The PDK used here is ASAP7 with modified .lib files: the timing, capacitance and power values were changed, while the .lef, .gds and wire RC files are unchanged. All results below are for the modified .lib, and differ from what the original PDK gives.

--- config.mk ---
export PLATFORM = asap7
export DESIGN_NAME = pb_event
export DESIGN_NICKNAME = d
export VERILOG_FILES = /design/src/rtl/pb_event.sv
export SDC_FILE = /design/constraint.sdc
export NUM_CORES = 1
export LEC_CHECK = 0
export ABC_AREA = 1
export BUFFER_PORTS_ARGS = -buffer_cell BUFx2_ASAP7_75t_R
export CAP_MARGIN = 40
export CORE_ASPECT_RATIO = 1.2
export CORE_MARGIN = 2.5
export CORE_UTILIZATION = 60
export CORNER = WC
export DETAILED_ROUTE_END_ITERATION = 8
export PLACE_DENSITY = 0.84
export RECOVER_POWER = 25
export SETUP_SLACK_MARGIN = 30.0
export SLEW_MARGIN = 0
export SYNTH_ARGS = -nofsm -noshare
export SYNTH_HDL_FRONTEND = slang
export SYNTH_SLANG_ARGS = --single-unit
export TNS_END_PERCENT = 5
export WC_NLDM_LIB_FILES = /design/modified/asap7sc7p5t_AO_RVT_SS_nldm_211120.lib /design/modified/asap7sc7p5t_INVBUF_RVT_SS_nldm_220122.lib /design/modified/asap7sc7p5t_OA_RVT_SS_nldm_211120.lib /design/modified/asap7sc7p5t_SIMPLE_RVT_SS_nldm_211120.lib /design/modified/asap7sc7p5t_SEQ_RVT_SS_nldm_220123.lib
--- constraint.sdc ---
# times in ps, capacitances in fF
create_clock -name clk -period 1080 [get_ports clk]
set_clock_uncertainty 15 [all_clocks]
set_input_delay 54 -clock clk [delete_from_list [all_inputs] [get_ports clk]]
set_output_delay 54 -clock clk [all_outputs]
set_load 5 [all_outputs]
--- src/rtl/pb_event.sv ---
// Push-button gesture decoder: turns a debounced button level into single-cycle
// press/release/click/double-click/long/repeat pulses timed in prescaled ticks.
module pb_event #(
    parameter int unsigned TICK_DIV     = 48000,
    parameter int unsigned LONG_TICKS   = 750,
    parameter int unsigned DCLICK_TICKS = 250,
    parameter int unsigned REPEAT_TICKS = 100,
    parameter bit          ACTIVE_LOW   = 1'b1
) (
    input  logic clk,
    input  logic rst_n,
    input  logic clean_pb,
    output logic held,
    output logic press_p,
    output logic release_p,
    output logic click_p,
    output logic dclick_p,
    output logic long_p,
    output logic repeat_p
);

    typedef enum logic [2:0] {
        ST_IDLE,
        ST_PRESSED,
        ST_LONG,
        ST_WAIT2,
        ST_SECOND
    } state_t;

    localparam logic [15:0] PRESC_LAST  = 16'(TICK_DIV - 1);
    localparam logic [9:0]  LONG_LAST   = 10'(LONG_TICKS - 1);
    localparam logic [9:0]  DCLICK_LAST = 10'(DCLICK_TICKS - 1);
    localparam logic [9:0]  REPEAT_LAST = 10'(REPEAT_TICKS - 1);

    state_t      state_q, state_d;
    logic        smp_q, smp_d;
    logic        btn_q, btn_d;
    logic [15:0] presc_q, presc_d;
    logic [9:0]  tcnt_q, tcnt_d;
    logic        held_q, held_d;
    logic        press_q, press_d;
    logic        release_q, release_d;
    logic        click_q, click_d;
    logic        dclick_q, dclick_d;
    logic        long_q, long_d;
    logic        repeat_q, repeat_d;

    logic btn, rise, fall, tick, moved;

    // smp_q is the sampling stage; edges are detected between it and btn_q so
    // every pulse lands two clocks after the input changes.
    always_comb begin
        smp_d     = clean_pb ^ ACTIVE_LOW;
        btn       = smp_q;
        btn_d     = btn;
        rise      = btn & ~btn_q;
        fall      = ~btn & btn_q;
        tick      = (presc_q == '0);

        state_d   = state_q;
        click_d   = 1'b0;
        dclick_d  = 1'b0;
        long_d    = 1'b0;
        repeat_d  = 1'b0;

        case (state_q)
            ST_IDLE: begin
                if (rise) state_d = ST_PRESSED;
            end
            ST_PRESSED: begin
                if (fall) begin
                    state_d = ST_WAIT2;
                end else if (tick && tcnt_q == LONG_LAST) begin
                    long_d  = 1'b1;
                    state_d = ST_LONG;
                end
            end
            ST_LONG: begin
                if (fall) begin
                    state_d = ST_IDLE;
                end else if (tick && tcnt_q == REPEAT_LAST) begin
                    repeat_d = 1'b1;
                end
            end
            ST_WAIT2: begin
                if (rise) begin
                    dclick_d = 1'b1;
                    state_d  = ST_SECOND;
                end else if (tick && tcnt_q == DCLICK_LAST) begin
                    click_d = 1'b1;
                    state_d = ST_IDLE;
                end
            end
            ST_SECOND: begin
                if (fall) state_d = ST_IDLE;
            end
            default: state_d = ST_IDLE;
        endcase

        moved   = (state_d != state_q);
        presc_d = (moved || tick) ? PRESC_LAST : presc_q - 16'd1;

        // Idle and second-press states can last forever, so the count saturates.
        if (moved || repeat_d) begin
            tcnt_d = '0;
        end else if (tick && tcnt_q != '1) begin
            tcnt_d = tcnt_q + 10'd1;
        end else begin
            tcnt_d = tcnt_q;
        end

        held_d    = btn;
        press_d   = rise;
        release_d = fall;
    end

    always_ff @(posedge clk or negedge rst_n) begin
        if (!rst_n) begin
            state_q   <= ST_IDLE;
            smp_q     <= 1'b0;
            btn_q     <= 1'b0;
            presc_q   <= PRESC_LAST;
            tcnt_q    <= '0;
            held_q    <= 1'b0;
            press_q   <= 1'b0;
            release_q <= 1'b0;
            click_q   <= 1'b0;
            dclick_q  <= 1'b0;
            long_q    <= 1'b0;
            repeat_q  <= 1'b0;
        end else begin
            state_q   <= state_d;
            smp_q     <= smp_d;
            btn_q     <= btn_d;
            presc_q   <= presc_d;
            tcnt_q    <= tcnt_d;
            held_q    <= held_d;
            press_q   <= press_d;
            release_q <= release_d;
            click_q   <= click_d;
            dclick_q  <= dclick_d;
            long_q    <= long_d;
            repeat_q  <= repeat_d;
        end
    end

    assign held      = held_q;
    assign press_p   = press_q;
    assign release_p = release_q;
    assign click_p   = click_q;
    assign dclick_p  = dclick_q;
    assign long_p    = long_q;
    assign repeat_p  = repeat_q;

endmodule

--- asap7_excerpts/config.mk ---
# Some lines of asap7/config.mk
# A value set with ?= is a default, which the design's own settings replace.
export DONT_USE_CELLS          = *x1p*_ASAP7* *xp*_ASAP7*
export DONT_USE_CELLS          += SDF* ICG*
export IO_PLACER_H             ?= M4
export IO_PLACER_V             ?= M5
export MIN_ROUTING_LAYER       ?= M2
export MIN_CLK_ROUTING_LAYER   ?= M4
export MAX_ROUTING_LAYER       ?= M7
--- asap7_excerpts/tech.lef ---
# Some lines of asap7/lef/asap7_tech_1x_201209.lef
LAYER M2
  TYPE ROUTING ;
  DIRECTION HORIZONTAL ;
  WIDTH 0.018 ;
  PITCH 0.045 0.036 ;
END M2
LAYER M3
  TYPE ROUTING ;
  DIRECTION VERTICAL ;
  PITCH 0.036 ;
  WIDTH 0.018 ;
END M3
LAYER M4
  TYPE ROUTING ;
  DIRECTION HORIZONTAL ;
  PITCH 0.048 ;
  WIDTH 0.024 ;
END M4
LAYER M5
  TYPE ROUTING ;
  DIRECTION VERTICAL ;
  PITCH 0.048 ;
  WIDTH 0.024 ;
END M5
LAYER M6
  TYPE ROUTING ;
  DIRECTION HORIZONTAL ;
  PITCH 0.064 ;
  WIDTH 0.032 ;
END M6
LAYER M7
  TYPE ROUTING ;
  DIRECTION VERTICAL ;
  PITCH 0.064 ;
  WIDTH 0.032 ;
  TYPE ROUTING ;
  DIRECTION VERTICAL ;
END M7
# Some lines of asap7/lef/asap7sc7p5t_28_R_1x_220121a.lef
SITE asap7sc7p5t
  CLASS CORE ;
  SIZE 0.054 BY 0.270 ;
END asap7sc7p5t
--- asap7_excerpts/setRC.tcl ---
# Some lines of asap7/setRC.tcl
# kohm/um and fF/um, for estimates until the routed wires are extracted.
set_layer_rc -layer M2 -resistance 4.62311E-02 -capacitance 1.84542E-01
set_layer_rc -layer M3 -resistance 3.63251E-02 -capacitance 1.53955E-01
set_layer_rc -layer M4 -resistance 2.03083E-02 -capacitance 1.89434E-01
set_layer_rc -layer M5 -resistance 1.93005E-02 -capacitance 1.71593E-01
set_layer_rc -layer M6 -resistance 1.18619E-02 -capacitance 1.76146E-01
set_layer_rc -layer M7 -resistance 1.25311E-02 -capacitance 1.47030E-01
set_wire_rc -signal -resistance 3.23151E-02 -capacitance 1.73323E-01
set_wire_rc -clock -resistance 5.13971E-02 -capacitance 1.44549E-01
--- asap7_excerpts/modified/cells.lib ---
/* modified .lib: these are not the original PDK's values */
/* An excerpt, not the whole library; the values are the modified ones that the flow read. Cells:
   for some kinds of gate, the type with the most instances after synthesis of the first run. It
   also covers part of the worst setup path after layout of the first run. Some of that path's arcs
   have their delay table, with only the index points near the path's slews and loads. Of an arc's
   conditions, only those that set its delay on the path are kept. Further tables are examples, with
   their first few index points only. All files have the units and conditions of the first.
   Everything else is left out. */
/* /design/modified/asap7sc7p5t_AO_RVT_SS_nldm_211120.lib (modified) */
library (asap7sc7p5t_AO_RVT_SS_nldm_211120) {
  delay_model : table_lookup;
  capacitive_load_unit (1,ff);
  leakage_power_unit : "1pW";
  time_unit : "1ps";
  voltage_unit : "1V";
  nom_voltage : 0.63;
  lu_table_template (delay_template_7x7_x1) {
    variable_1 : input_net_transition;
    variable_2 : total_output_net_capacitance;
  }
  power_lut_template (power_template_7x7_x1) {
    variable_1 : input_transition_time;
    variable_2 : total_output_net_capacitance;
  }
  cell (AOI211x1_ASAP7_75t_R) {
    area : 0.17496;
    leakage_power () {
      value : 1223.15;
    }
    pin (Y) {
      direction : output;
      function : "(!A1 * !B * !C) + (!A2 * !B * !C)";
      timing () {
        related_pin : "A1";
        timing_sense : negative_unate;
        timing_type : combinational;
        cell_rise (delay_template_7x7_x1) {
          index_1 ("5, 10, 20");
          index_2 ("0.72, 1.44, 2.88");
          values ( \
            "21.0148, 28.3521, 42.965", \
            "22.5041, 29.8473, 44.4705", \
            "24.8712, 32.2603, 46.8923" \
          );
        }
      }
      internal_power () {
        related_pin : "C";
        when : "(!A1 * !A2 * !B)";
        rise_power (power_template_7x7_x1) {
          index_1 ("5, 10");
          index_2 ("0.72, 1.44, 2.88");
          values ( \
            "0.280892, 0.283901, 0.286102", \
            "0.275043, 0.278401, 0.282382" \
          );
        }
      }
    }
    pin (A1) {
      direction : input;
      capacitance : 0.943306;
    }
    pin (A2) {
      direction : input;
      capacitance : 1.04515;
    }
    pin (B) {
      direction : input;
      capacitance : 1.01694;
    }
    pin (C) {
      direction : input;
      capacitance : 1.12147;
    }
  }
}
/* /design/modified/asap7sc7p5t_INVBUF_RVT_SS_nldm_220122.lib (modified) */
library (asap7sc7p5t_INVBUF_RVT_SS_nldm_211120) {
  lu_table_template (delay_template_7x7_x1) {
    variable_1 : input_net_transition;
    variable_2 : total_output_net_capacitance;
  }
  cell (BUFx6f_ASAP7_75t_R) {
    area : 0.1458;
    leakage_power () {
      value : 4016.97;
    }
    pin (Y) {
      direction : output;
      function : "A";
      timing () {
        related_pin : "A";
        timing_sense : positive_unate;
        timing_type : combinational;
        cell_rise (delay_template_7x7_x1) {
          index_1 ("5, 10");
          index_2 ("2.88, 5.76");
          values ( \
            "32.2376, 38.1844", \
            "35.2236, 41.2717" \
          );
        }
      }
    }
    pin (A) {
      direction : input;
      capacitance : 0.962546;
    }
  }
  cell (INVx1_ASAP7_75t_R) {
    area : 0.04374;
    leakage_power () {
      value : 792.017;
    }
    pin (Y) {
      direction : output;
      function : "!A";
    }
    pin (A) {
      direction : input;
      capacitance : 0.561403;
    }
  }
  cell (INVx2_ASAP7_75t_R) {
    area : 0.05832;
    pin (Y) {
      direction : output;
      function : "!A";
      timing () {
        related_pin : "A";
        timing_sense : negative_unate;
        timing_type : combinational;
        cell_rise (delay_template_7x7_x1) {
          index_1 ("20, 40");
          index_2 ("11.52, 23.04, 46.08");
          values ( \
            "71.4778, 127.555, 239.595", \
            "82.8423, 138.926, 250.73" \
          );
        }
      }
    }
    pin (A) {
      direction : input;
      capacitance : 1.07608;
    }
  }
}
/* /design/modified/asap7sc7p5t_OA_RVT_SS_nldm_211120.lib (modified) */
library (asap7sc7p5t_OA_RVT_SS_nldm_211120) {
  lu_table_template (delay_template_7x7_x1) {
    variable_1 : input_net_transition;
    variable_2 : total_output_net_capacitance;
  }
  power_lut_template (power_template_7x7_x1) {
    variable_1 : input_transition_time;
    variable_2 : total_output_net_capacitance;
  }
  cell (OAI21x1_ASAP7_75t_R) {
    area : 0.11664;
    leakage_power () {
      value : 2481.97;
    }
    pin (Y) {
      direction : output;
      function : "(!A1 * !A2) + (!B)";
      timing () {
        related_pin : "B";
        timing_sense : negative_unate;
        timing_type : combinational;
        when : "(!A1 * A2)";
        cell_rise (delay_template_7x7_x1) {
          index_1 ("80, 160, 320");
          index_2 ("0.72, 1.44");
          values ( \
            "24.3295, 30.6795", \
            "31.8379, 40.3674", \
            "40.8712, 52.0389" \
          );
        }
      }
      internal_power () {
        related_pin : "B";
        when : "(!A1 * A2)";
        rise_power (power_template_7x7_x1) {
          index_1 ("5, 10");
          index_2 ("0.72, 1.44, 2.88");
          values ( \
            "0.491992, 0.498147, 0.503549", \
            "0.483247, 0.489389, 0.498098" \
          );
        }
      }
    }
    pin (A1) {
      direction : input;
      capacitance : 0.966546;
    }
    pin (A2) {
      direction : input;
      capacitance : 0.821905;
    }
    pin (B) {
      direction : input;
      capacitance : 1.09751;
    }
  }
}
/* /design/modified/asap7sc7p5t_SIMPLE_RVT_SS_nldm_211120.lib (modified) */
library (asap7sc7p5t_SIMPLE_RVT_SS_nldm_211120) {
  lu_table_template (delay_template_7x7_x1) {
    variable_1 : input_net_transition;
    variable_2 : total_output_net_capacitance;
  }
  cell (AND2x2_ASAP7_75t_R) {
    area : 0.08748;
    leakage_power () {
      value : 2371.38;
    }
    pin (Y) {
      direction : output;
      function : "(A * B)";
      timing () {
        related_pin : "A";
        timing_sense : positive_unate;
        timing_type : combinational;
        cell_rise (delay_template_7x7_x1) {
          index_1 ("5, 10");
          index_2 ("1.44, 2.88, 5.76");
          values ( \
            "44.7639, 53.7396, 69.5484", \
            "47.0197, 55.9909, 71.8108" \
          );
        }
      }
    }
    pin (A) {
      direction : input;
      capacitance : 0.460921;
    }
    pin (B) {
      direction : input;
      capacitance : 0.5051;
    }
  }
  cell (NAND2x1_ASAP7_75t_R) {
    area : 0.08748;
    leakage_power () {
      value : 968.905;
    }
    pin (Y) {
      direction : output;
      function : "(!A) + (!B)";
    }
    pin (A) {
      direction : input;
      capacitance : 1.02664;
    }
    pin (B) {
      direction : input;
      capacitance : 1.02613;
    }
  }
  cell (NAND2x2_ASAP7_75t_R) {
    area : 0.1458;
    pin (Y) {
      direction : output;
      function : "(!A) + (!B)";
      timing () {
        related_pin : "B";
        timing_sense : negative_unate;
        timing_type : combinational;
        cell_fall (delay_template_7x7_x1) {
          index_1 ("40, 80, 160");
          index_2 ("2.88, 5.76");
          values ( \
            "34.9782, 47.0376", \
            "45.5908, 62.0883", \
            "58.5705, 81.682" \
          );
        }
      }
    }
    pin (A) {
      direction : input;
      capacitance : 1.98825;
    }
    pin (B) {
      direction : input;
      capacitance : 2.12115;
    }
  }
  cell (NOR2x1_ASAP7_75t_R) {
    area : 0.08748;
    leakage_power () {
      value : 1325.48;
    }
    pin (Y) {
      direction : output;
      function : "(!A * !B)";
    }
    pin (A) {
      direction : input;
      capacitance : 0.949607;
    }
    pin (B) {
      direction : input;
      capacitance : 0.965211;
    }
  }
  cell (NOR2x2_ASAP7_75t_R) {
    area : 0.1458;
    pin (Y) {
      direction : output;
      function : "(!A * !B)";
      timing () {
        related_pin : "A";
        timing_sense : negative_unate;
        timing_type : combinational;
        cell_fall (delay_template_7x7_x1) {
          index_1 ("160, 320");
          index_2 ("2.88, 5.76, 11.52");
          values ( \
            "100.177, 127.706, 168.793", \
            "140.758, 177.854, 234.326" \
          );
        }
      }
    }
    pin (A) {
      direction : input;
      capacitance : 1.82823;
    }
    pin (B) {
      direction : input;
      capacitance : 1.94649;
    }
  }
  cell (OR2x2_ASAP7_75t_R) {
    area : 0.08748;
    pin (Y) {
      direction : output;
      function : "(A) + (B)";
      timing () {
        related_pin : "B";
        timing_sense : positive_unate;
        timing_type : combinational;
        cell_fall (delay_template_7x7_x1) {
          index_1 ("5, 10, 20, 40, 80");
          index_2 ("1.44, 2.88, 5.76");
          values ( \
            "42.7148, 49.1171, 59.7097", \
            "44.2452, 50.6683, 61.2582", \
            "47.7177, 54.1559, 64.7479", \
            "55.3945, 61.7818, 72.3177", \
            "67.5656, 74.2387, 85.1202" \
          );
        }
      }
    }
    pin (A) {
      direction : input;
      capacitance : 0.581832;
    }
    pin (B) {
      direction : input;
      capacitance : 0.59879;
    }
  }
  cell (OR3x1_ASAP7_75t_R) {
    area : 0.08748;
    leakage_power () {
      value : 1273.84;
    }
    pin (Y) {
      direction : output;
      function : "(A) + (B) + (C)";
    }
    pin (A) {
      direction : input;
      capacitance : 0.67549;
    }
    pin (B) {
      direction : input;
      capacitance : 0.628411;
    }
    pin (C) {
      direction : input;
      capacitance : 0.629052;
    }
  }
  cell (TIEHIx1_ASAP7_75t_R) {
    area : 0.04374;
    leakage_power () {
      value : 1.44451;
    }
    pin (H) {
      direction : output;
      function : "1";
    }
  }
  cell (XOR2x2_ASAP7_75t_R) {
    area : 0.16038;
    leakage_power () {
      value : 4114.41;
    }
    pin (Y) {
      direction : output;
      function : "(A * !B) + (!A * B)";
      timing () {
        related_pin : "A";
        timing_sense : positive_unate;
        timing_type : combinational;
        when : "!B";
        cell_rise (delay_template_7x7_x1) {
          index_1 ("5, 10");
          index_2 ("1.44, 2.88, 5.76");
          values ( \
            "57.6659, 68.3246, 86.6894", \
            "60.2087, 70.8445, 89.1963" \
          );
        }
      }
    }
    pin (A) {
      direction : input;
      capacitance : 0.965871;
    }
    pin (B) {
      direction : input;
      capacitance : 1.02732;
    }
  }
}
/* /design/modified/asap7sc7p5t_SEQ_RVT_SS_nldm_220123.lib (modified) */
library (asap7sc7p5t_SEQ_RVT_SS_nldm_220123) {
  lu_table_template (delay_template_7x7) {
    variable_1 : input_net_transition;
    variable_2 : total_output_net_capacitance;
  }
  power_lut_template (passive_power_template_7x1) {
    variable_1 : input_transition_time;
  }
  cell (DFFASRHQNx1_ASAP7_75t_R) {
    area : 0.37908;
    leakage_power () {
      value : 4204.61;
    }
    pin (QN) {
      direction : output;
      function : "IQN";
      timing () {
        related_pin : "CLK";
        timing_sense : non_unate;
        timing_type : rising_edge;
        cell_rise (delay_template_7x7) {
          index_1 ("80, 160");
          index_2 ("1.44, 2.88, 5.76");
          values ( \
            "185.017, 208.337, 246.954", \
            "211.702, 234.998, 273.589" \
          );
        }
      }
    }
    pin (CLK) {
      direction : input;
      capacitance : 0.525118;
      internal_power () {
        when : "(!D * !RESETN * !SETN * !QN)";
        rise_power (passive_power_template_7x1) {
          index_1 ("5, 10, 20");
          values ( \
            "0.258967, 0.257049, 0.254011" \
          );
        }
      }
    }
    pin (D) {
      direction : input;
      capacitance : 0.638651;
    }
    pin (RESETN) {
      direction : input;
      capacitance : 0.85187;
    }
    pin (SETN) {
      direction : input;
      capacitance : 1.24196;
    }
    ff (IQN,IQNN) {
      clear : "!SETN";
      clocked_on : "CLK";
      next_state : "!D";
      preset : "!RESETN";
    }
  }
}
# results with the modified .lib
Use of the excerpt's cells after synthesis of the first run
Instances and area
  DFFASRHQNx1: count 37, area of all instances 14.026 sq um
  INVx1: count 37, area of all instances 1.618 sq um
  OAI21x1: count 31, area of all instances 3.616 sq um
  NAND2x1: count 22, area of all instances 1.925 sq um
  OR3x1: count 19, area of all instances 1.662 sq um
  AOI211x1: count 13, area of all instances 2.274 sq um
  NOR2x1: count 10, area of all instances 0.875 sq um
  OR2x2: count 10, area of all instances 0.875 sq um
  XOR2x2: count 5, area of all instances 0.802 sq um
  BUFx6f: count 4, area of all instances 0.583 sq um
  AND2x2: count 4, area of all instances 0.350 sq um
  NAND2x2: count 2, area of all instances 0.292 sq um
  NOR2x2: count 2, area of all instances 0.292 sq um
  INVx2: count 2, area of all instances 0.117 sq um
  TIEHIx1: count 1, area of all instances 0.044 sq um
  other types (15): count 37, area of all instances 3.747 sq um
  all cells: count 236, area of all instances 33.097 sq um

Worst setup path after layout of the first run, arc by arc
With extracted wires. A load is pins plus wire; the timer also models wire resistance, so a delay can differ from the table's value at that load.
Launch
  kind: register to register
  launch clock arrival: 131.9 ps
Arcs
  DFFASRHQNx1: timing arc CLK -> QN, transitions rise -> rise, input wire delay 0.0 ps, slew at the input 95.0 ps, output load 4.55 fF, arc delay 235.6 ps, arrival at the output 367.5 ps
  NAND2x2: timing arc B -> Y, transitions rise -> fall, input wire delay 0.2 ps, slew at the input 151.6 ps, output load 4.51 fF, arc delay 69.8 ps, arrival at the output 437.5 ps
  OR2x2: timing arc A -> Y, transitions fall -> fall, input wire delay 0.3 ps, slew at the input 88.2 ps, output load 6.14 fF, arc delay 84.2 ps, arrival at the output 522.0 ps
  OR2x2: timing arc B -> Y, transitions fall -> fall, input wire delay 0.3 ps, slew at the input 53.1 ps, output load 0.64 fF, arc delay 55.8 ps, arrival at the output 578.1 ps
  OR2x2: timing arc B -> Y, transitions fall -> fall, input wire delay 0.0 ps, slew at the input 17.7 ps, output load 3.76 fF, arc delay 56.4 ps, arrival at the output 634.6 ps
  INVx2: timing arc A -> Y, transitions fall -> rise, input wire delay 0.3 ps, slew at the input 36.7 ps, output load 21.48 fF, arc delay 125.3 ps, arrival at the output 760.2 ps
  NOR2x2: timing arc A -> Y, transitions rise -> fall, input wire delay 3.5 ps, slew at the input 252.8 ps, output load 5.93 fF, arc delay 158.1 ps, arrival at the output 921.8 ps
  OAI21x1: timing arc B -> Y, transitions fall -> rise, input wire delay 0.5 ps, slew at the input 164.2 ps, output load 1.11 fF, arc delay 36.7 ps, arrival at the output 958.9 ps
End of the path
  arrival: 959.1 ps
  required time: 1141.4 ps
  path slack: 182.3 ps

# results with the modified .lib
==> results.md, run 1 <==
* Status: finished, violations left
* Violated checks: slew limit
* DRC viols at 0
* Setup violations, final at 0
* Finished Layout Cells at 348
* Count of final hold-check violations at 0
* Global-route usage over all layers at 4.18%
* Clk pin slew, worst setup/hold paths at 95 ps
* CTS Sinks at 37
* Worst-Skew Late Latency at 132 ps
* Register area at 14.0 µm²
* Hold slack at 33.6 ps
* Layout cell share with drive strength beyond 1 at 23.4%
* CORE AREA at 52.4 µm²
* Distinct cells, synth at 30
* # IOs at 10
* Data required, critical path at 1141 ps
* Clock buffer depth at 2
* CP arrival at 959 ps
* Die H at 13.1 µm
* Max Fanout on Critical Path at 21
* Worst Setup SP: presc_q[0]
* HPWL Detailed at 413 µm
* Final period utilization at 83.1%
* First-pass GRT wire length at 866 µm
* Fillcell total at 303
* Num CTS Buffers at 5
* Reg-to-Reg End: presc_q[2]
* Leakage at 369 nW
* #FFs+latches synth at 37
* Initial Util at 63.1%
* Async set or reset register ratio after synthesis at 100%
* Largest net degree at the start of global routing at 28
* TNS Setup at 0 ps
* Final Critical Period at 898 ps
* Max_cap viols at 0
* Slew Limit Fails at 28
* Cells after DPL at 332
* Setup ws final at 182 ps
* Fin nets at 292
* Post-place instance area at 36.3 µm²
* Reg2reg path depth at 7
* Post-route cell area at 37.4 µm²
* Pre-CTS setup slack at 205 ps
* CTS root buffer: BUFx2
* Number of global-route vias before repair at 1975
* Port bufs at 9
* Synth-to-Final Area Change at 12.9%
* Combined area of all synthesized cells at 33.1 µm²
* Mean post-synth cell area at 0.140 µm²
* Post-CTS Setup Repair Bufs at 0
* Std-Cell Rows at 29
* Flop2flop setup slack at 182 ps
* Worst hold path class: in -> async
* Yosys warning total at 1
* Fmax at 1110 MHz
* Die Footprint at 155 µm²
* Initial DRC Count at 25
* H-tree levels at 2
* DR WL/cell at 1.48 µm
* Final GP Congestion at 0.532
* WL final at 515 µm
* Post-DRT Antenna Nets at 0
* Antenna Diode Count at 0
* Finished Core Util at 71.3%
* CTS tree: built
* Global route total overflow at 0
* Total number of vias at 2074
* Pwr Density at 2270 mW/mm²
* First-pass DRT Iterations at 3
* Sequential fraction of the synthesis area at 42.4%
* Commonest non-fill, non-tap cells in the layout: 37 x DFFASRHQNx1, 37 x TIEHIx1, 36 x INVx1
* RSZ-0062 raised after global routing: false
* Setup crit end kind: flip-flop
* Slew headroom at -11.3%
* Post-synth top flop: DFFASRHQNx1
* Worst-margin pin slew at 356 ps
* Crit Path Category: reg -> reg
* Largest vdd supply drop at 0.860 mV
* Die W at 11.8 µm
* Area of the multi-input gates at 16.2 µm²
* Routed vias/inst at 5.96
* Worst setup path end: presc_q[2]
* Syn Inst Count at 236
* Design Power at 84.9 µW
* Critical Path Source Type: flip-flop
* Reg2Reg Launch Point: presc_q[0]
## flip-flops by register name, summed over array words and instances, names as in the netlist
| register | cells |
|---|---|
| click_p | 1 |
| release_p | 1 |
| dclick_p | 1 |
| repeat_p | 1 |
| held | 1 |
| state_q | 3 |
| press_p | 1 |
| long_p | 1 |
| btn | 1 |
| tcnt_q | 10 |
| presc_q | 16 |
## report_power, final
| group | switching (mW) | total (mW) | leakage, nW | internal, mW |
|---|---|---|---|---|
| clock network | 0.0113 | 0.0166 | 6.12 | 0.00527 |
| registers | 0.00314 | 0.0349 | 89.9 | 0.0317 |
| logic | 0.0196 | 0.0334 | 273 | 0.0136 |
| total | 0.0340 | 0.0849 | 369 | 0.0505 |
## layout make-up
type / instances / area share (%)
sequential: 37 / 37.5
multi-input combinational: 148 / 43.3
clock buffer: 5 / 0.975
timing repair buffer: 20 / 3.98
clock inverter: 3 / 0.507
inverter: 40 / 4.88
tap: 58 / 4.53
tie: 37 / 4.33
## cells in the mapped netlist, types with 2 or more instances
cell type	count	area [µm²]
DFFASRHQNx1	37	14.0
INVx2	2	0.117
AND2x2	4	0.350
OR3x2	8	0.816
AOI211x1	13	2.27
INVx1	37	1.62
OR3x1	19	1.66
AND3x1	2	0.175
NOR2x2	2	0.292
NAND2x1	22	1.92
OR2x2	10	0.875
NAND2x2	2	0.292
OR4x1	3	0.306
BUFx3	2	0.175
BUFx6f	4	0.583
XOR2x2	5	0.802
BUFx2	4	0.292
OA21x2	3	0.306
AO21x1	7	0.612
NOR2x1	10	0.875
OAI21x1	31	3.62
## logic make-up after synthesis
group | count (synthesis) | share of synthesized area, %
compound gates | 57 | 21.9
buf+inv | 50 | 8.63
flops | 37 | 42.4
simple gates | 86 | 24.5
other cells | 1 | 0.132
xor+xnor | 5 | 2.42
## how the worst min path moves through the flow
stage	cells after the start	end	slack (ps)	start
CTS	5	presc_q[10]	27	rst_n
finish	5	presc_q[10]	34	rst_n
floorplan	0	presc_q[0]	-35	rst_n
detailed placement	1	presc_q[10]	41	rst_n
global placement	1	presc_q[10]	40	rst_n
global route	5	presc_q[10]	33	rst_n
## timing repair
item	CTS	global route
resized for setup	0	0
endpoints found under the hold margin	11	0
endpoints found under the setup margin	0	0
hold buffers	8	0
## worst max-delay path, cell delays in order (launching register included)
cell and delay, ps:
DFFASRHQNx1 236, NAND2x2 70, OR2x2 84, OR2x2 56, OR2x2 56, INVx2 125
NOR2x2 158, OAI21x1 37
## metal layers
layer / routed length (µm) / global-route usage (%) / part of all wire, % / up-vias
M1: - / - / - / 838
M2: 183 / 8.00 / 36 / 1147
M3: 291 / 9.49 / 57 / 79
M4: 26 / 1.25 / 5.0 / 10
M5: 14 / 1.31 / 2.7 / 0
M6: 0 / 0 / 0 / 0
M7: 0 / 0 / 0 / -
Note: power is estimated with default switching activity, not from simulation.
==> inputs of run 2 (changes only) <==
==> constraint.sdc (replaced) <==
# times in ps, capacitances in fF
create_clock -name clk -period 930 [get_ports clk]
set_clock_uncertainty 15 [all_clocks]
set_input_delay 46.5 -clock clk [delete_from_list [all_inputs] [get_ports clk]]
set_output_delay 46.5 -clock clk [all_outputs]
set_load 5 [all_outputs]
# results with the modified .lib
==> run 2 against run 1 <==
Net effect: the run still ends with slew limit unresolved; clock power rose by 23%; via count rose by 3.2%; sequential power rose by 16%; non-clock buffer count rose by 1; sequential share of layout area fell by 0.22 points; critical path type unchanged.
==> results.md, run 2 (synthesized netlist as in run 1, its figures left out) <==
* Initial DRC Count at 39
* Die H at 13.1 µm
* Antenna Diode Count at 0
* Global-route usage over all layers at 4.16%
* CTS tree: built
* Slowest stage delay, CP at 234 ps
* CORE AREA at 52.4 µm²
* Post-CTS Setup Repair Bufs at 0
* CTS Sinks at 37
* Std-Cell Rows at 29
* Flop2flop setup slack at 104 ps
* Status: finished, violations left
* Setup violations, final at 0
* WL final at 504 µm
* Die Footprint at 155 µm²
* Worst hold path class: in -> async
* Worst-Skew Late Latency at 130 ps
* Largest regs: presc_q: 16 flops, tcnt_q: 10 flops, state_q: 3 flops
* Post-DRT Antenna Nets at 0
* Fmax at 1210 MHz
* Fillcell total at 269
* DR WL/cell at 1.44 µm
* Initial Util at 63.1%
* Clk pin slew, worst setup/hold paths at 89 ps
* CTS resizes at 0
* Worst path cell trace: NAND2x2 > OR2x2 > OR2x2 > OR2x2 > OAI21x1 > OAI21x1 > OAI21x1 > BUFx6f > OR3x2
* Die W at 11.8 µm
* Layout cell share with drive strength beyond 1 at 23.7%
* Clock buffer depth at 2
* Slew headroom at -7.41%
* Max FFs per register at 16
* Leakage at 372 nW
* DRC viols at 0
* Final period utilization at 88.8%
* Commonest non-fill, non-tap cells in the layout: 37 x DFFASRHQNx1, 37 x TIEHIx1, 36 x INVx1
* Final GP Congestion at 0.523
* Slowest CP cell: DFFASRHQNx1
* TNS Setup at 0 ps
* Synth-to-Final Area Change at 13.6%
* Reg2Reg Launch Point: presc_q[0]
* Data required, critical path at 1008 ps
* Largest Register: presc_q
* Max Fanout on Critical Path at 21
* Cells after DPL at 333
* Num CTS Buffers at 5
* Routed vias/inst at 6.13
* Cts hold-fix bufs at 8
* Global route total overflow at 0
* Worst Path Buf+Inv at 1
* Reg-to-Reg End: presc_q[8]
* First-pass GRT wire length at 885 µm
* Finished Layout Cells at 349
* Port bufs at 9
* CTS root buffer: BUFx2
* HPWL Detailed at 389 µm
* CP arrival at 904 ps
* Number of global-route vias before repair at 2040
* Fin nets at 293
* First-pass DRT Iterations at 2
* Top delay family on crit path: simple AND/OR/NAND/NOR gates
* Worst-margin pin slew at 344 ps
* Largest net degree at the start of global routing at 28
* Slew Limit Fails at 28
* Largest vdd supply drop at 1.19 mV
* Reg2reg path depth at 9
* # IOs at 10
* Total number of vias at 2141
* Critical Path Source Type: flip-flop
* Setup crit end kind: flip-flop
* Crit Path Category: reg -> reg
* Pwr Density at 2690 mW/mm²
* Violated checks: slew limit
* RSZ-0062 raised after global routing: false
* Count of final hold-check violations at 0
* Final Critical Period at 826 ps
* H-tree levels at 2
* Max_cap viols at 0
-- run 2: report_power, final --
group / switching (mW) / internal (mW) / total, mW
Clock: 0.0125 / 0.00804 / 0.0205
Combinational: 0.0232 / 0.0166 / 0.0401
Sequential: 0.00359 / 0.0368 / 0.0404
-- run 2: layout make-up --
| cell class | count | area, µm² | area share, % |
|---|---|---|---|
| clock buffer | 8 | 0.627 | 1.67 |
| multi-input combinational | 148 | 16.2 | 43.0 |
| timing repair buffer | 21 | 1.63 | 4.34 |
| sequential | 37 | 14.0 | 37.3 |
| inverter | 40 | 1.82 | 4.85 |
| tap | 58 | 1.69 | 4.50 |
| tie | 37 | 1.62 | 4.31 |
-- run 2: metrics by stage --
stage               hold WS [ps]  worst slack, ps  instance area [µm²]  total power [mW]  util (%)
global placement            32.0              142                 36.4            0.0807      69.4
floorplan                  -42.6              155                 34.7            0.0785         -
finish                      28.3              104                 37.6             0.101      71.7
CTS                         23.1              107                 37.6             0.101      71.7
global route                27.6             79.3                 37.6             0.104      71.7
detailed placement          32.5              124                 36.4            0.0812      69.4
-- run 2: per-layer routing --
metal | vias to the layer above | wire length (µm) | track usage [%]
M7 | - | 0 | 0
M2 | 1203 | 186 | 9.24
M5 | 0 | 12 | 1.03
M1 | 840 | - | -
M3 | 87 | 269 | 8.70
M6 | 0 | 0 | 0
M4 | 11 | 36 | 1.10
-- run 2: worst register-to-register path: cells and delay by family, from the launching register on --
kind                   cells  stage delay [ps]
AOI/OAI and AO/OA          3              114
DFF                        1              234
and+or+nand+nor            5              325
buffers and inverters      1              104
-- run 2: worst max path at each step --
stage                    start  cells after the start  slack, ps     endpoint
floorplan           presc_q[0]                     10        155  presc_q[15]
global placement    presc_q[0]                      9        142  presc_q[13]
detailed placement  presc_q[0]                      9        124  presc_q[13]
CTS                 presc_q[0]                      9        107  presc_q[13]
global route        presc_q[0]                      9         79  presc_q[13]
finish              presc_q[0]                      9        104   presc_q[8]
==> inputs of run 3 (changes only) <==
--- a/config.mk
+++ b/config.mk
@@ -10,10 +10,10 @@
 export CAP_MARGIN = 40
 export CORE_ASPECT_RATIO = 1.2
 export CORE_MARGIN = 2.5
-export CORE_UTILIZATION = 60
+export CORE_UTILIZATION = 55
 export CORNER = WC
 export DETAILED_ROUTE_END_ITERATION = 8
-export PLACE_DENSITY = 0.84
+export PLACE_DENSITY = 0.81
 export RECOVER_POWER = 25
 export SETUP_SLACK_MARGIN = 30.0
 export SLEW_MARGIN = 0
==> constraint.sdc (replaced) <==
# times in ps, capacitances in fF
create_clock -name clk -period 730 [get_ports clk]
set_clock_uncertainty 15 [all_clocks]
set_input_delay 36.5 -clock clk [delete_from_list [all_inputs] [get_ports clk]]
set_output_delay 36.5 -clock clk [all_outputs]
set_load 5 [all_outputs]
# results with the modified .lib
==> run 3 against run 2 <==
Net effect: the run ends with setup timing unresolved; hold slack worse by 5.8 ps; largest power group is now combinational cells; first-iteration DRC count is 26% higher; sequential share of layout area is 3.5 points lower; die area is 5.4% higher; setup slack worse by 120 ps; largest cell class unchanged.
==> results.md, run 3 (synthesized netlist as in run 1, its figures left out) <==
* Status: finished, violations left
* Violated checks: setup timing
* Post-DRT Antenna Nets at 0
* Hold slack at 22.5 ps
* Worst Hold Path EP: btn
* Design Power at 132 µW
* # IOs at 10
* CTS tree: built
* Die W at 12.1 µm
* Critical Path Source Type: flip-flop
* Max Fanout on Critical Path at 5
* Clk pin slew, worst setup/hold paths at 95 ps
* H-tree levels at 2
* Fmax at 1340 MHz
* Count of final hold-check violations at 0
* Post-place instance area at 39.1 µm²
* HPWL Detailed at 434 µm
* CORE AREA at 56.9 µm²
* Initial DRC Count at 49
* Total number of vias at 2312
* Slew Limit Fails at 0
* Layout cell share with drive strength beyond 1 at 33.8%
* Slew headroom at 3.75%
* Setup violations, final at 15
* Fin nets at 331
* Max_cap viols at 0
* First-pass GRT wire length at 982 µm
* Setup ws final at -18.6 ps
* Hold_sp: clean_pb
* Commonest non-fill, non-tap cells in the layout: 37 x DFFASRHQNx1, 37 x TIEHIx1, 35 x INVx1
* DRC viols at 0
* Num CTS Buffers at 5
* Die H at 13.5 µm
* Setup crit end kind: flip-flop
* Clock buffer depth at 2
* Largest regs: presc_q: 16 flops, tcnt_q: 10 flops, state_q: 3 flops
* Largest vdd supply drop at 1.16 mV
* First-pass DRT Iterations at 2
* Finished Layout Cells at 388
* Data required, critical path at 794 ps
* Cells after DPL at 365
* Port bufs at 9
* Worst Setup SP: tcnt_q[0]
* Number of global-route vias before repair at 2234
* Global route total overflow at 0
* Largest Register: presc_q
* Synth-to-Final Area Change at 25.2%
* Worst-margin pin slew at 308 ps
* Final period utilization at 103%
* CTS Sinks at 37
* Max FFs per register at 16
* Die Footprint at 163 µm²
* Reg2reg path depth at 10
* Flop2flop setup slack at -19 ps
* WL final at 586 µm
* Crit Path Category: reg -> reg
* Post-route cell area at 41.4 µm²
* Worst hold path class: in -> reg
* Reg-to-Reg End: presc_q[1]
* Final Critical Period at 749 ps
* CP arrival at 813 ps
* Leakage at 456 nW
* Reg2Reg Launch Point: tcnt_q[0]
* Antenna Diode Count at 0
* Std-Cell Rows at 30
* Cell count of the worst hold path at 6
* DR WL/cell at 1.51 µm
* CTS root buffer: BUFx2
* RSZ-0062 raised after global routing: true
* Global-route usage over all layers at 4.46%
* Worst-Skew Late Latency at 133 ps
* Routed vias/inst at 5.96
* Pwr Density at 3180 mW/mm²
* Largest net degree at the start of global routing at 22
* Final GP Congestion at 0.525
* Initial Util at 58.2%
## run 3: changes by cell type in the layout (fill, tap and decap cells not counted), sizes merged
cell,previous run,this run
BUF,29,65
INV,40,41
## run 3: power breakdown
part,internal (mW),total [mW],switching (mW),leakage [nW]
Sequential,0.0468,0.0503,0.00333,89.9
Combinational,0.0255,0.0575,0.0317,360
Clock,0.00775,0.0239,0.0161,5.14
## run 3: critical path, cell delays in order, from the launching register on
cell and delay, ps:
DFFASRHQNx1 207, INVx2 66, BUFx6f 65, NAND2x2 20
OR3x1 52, OR2x2 46, OAI21x1 28, AOI21x1 24
OAI21x1 36, NOR2x2 104, OAI21x1 29
## run 3: per-stage QoR
| step | utilization [%] | setup slack [ps] | setup TNS, ps |
|---|---|---|---|
| final | 72.9 | -18.6 | -107 |
| after global routing | 72.9 | -39.6 | -578 |
| after CTS | 72.4 | -10.8 | -45.4 |
| after detailed placement | 68.7 | -6.01 | -46.8 |
| after global placement | 68.7 | 2.01 | 0 |
| after floorplan | - | -39.9 | -738 |
## run 3: layout make-up
class / instances / area, µm²
clock buffers: 6 / 0.452
clock inverters: 1 / 0.0583
fillers: 289 / 15.4
inverters: 40 / 1.84
multi-input cells: 148 / 16.4
flip-flops and latches: 37 / 14.0
well taps: 60 / 1.75
tie cells: 37 / 1.62
repair buffers: 59 / 5.29
## run 3: worst max path at each step
| stage | to | slack, ps | cells past startpoint |
|---|---|---|---|
| 6_report | presc_q[1] | -19 | 10 |
| 2_1_floorplan | presc_q[15] | -40 | 10 |
| 3_5_place_dp | tcnt_q[4] | -6 | 9 |
| 4_1_cts | presc_q[1] | -11 | 10 |
| 5_1_grt | presc_q[1] | -40 | 10 |
| 3_3_place_gp | tcnt_q[4] | 2 | 9 |
## run 3: timing repair
item / 4_1_cts / 5_1_grt
hold buffers: 8 / 1
pin swaps: 15 / 14
setup buffers: 7 / 0
setup endpoints to repair: 26 / 28
hold endpoints to repair: 22 / 4
## run 3: layer usage
metal	routed length (µm)	track usage [%]	vias up
M6	0	0	0
M3	317	9.65	93
M1	-	-	915
M4	43	1.11	12
M7	0	0	-
M5	12	1.12	0
M2	213	9.53	1292
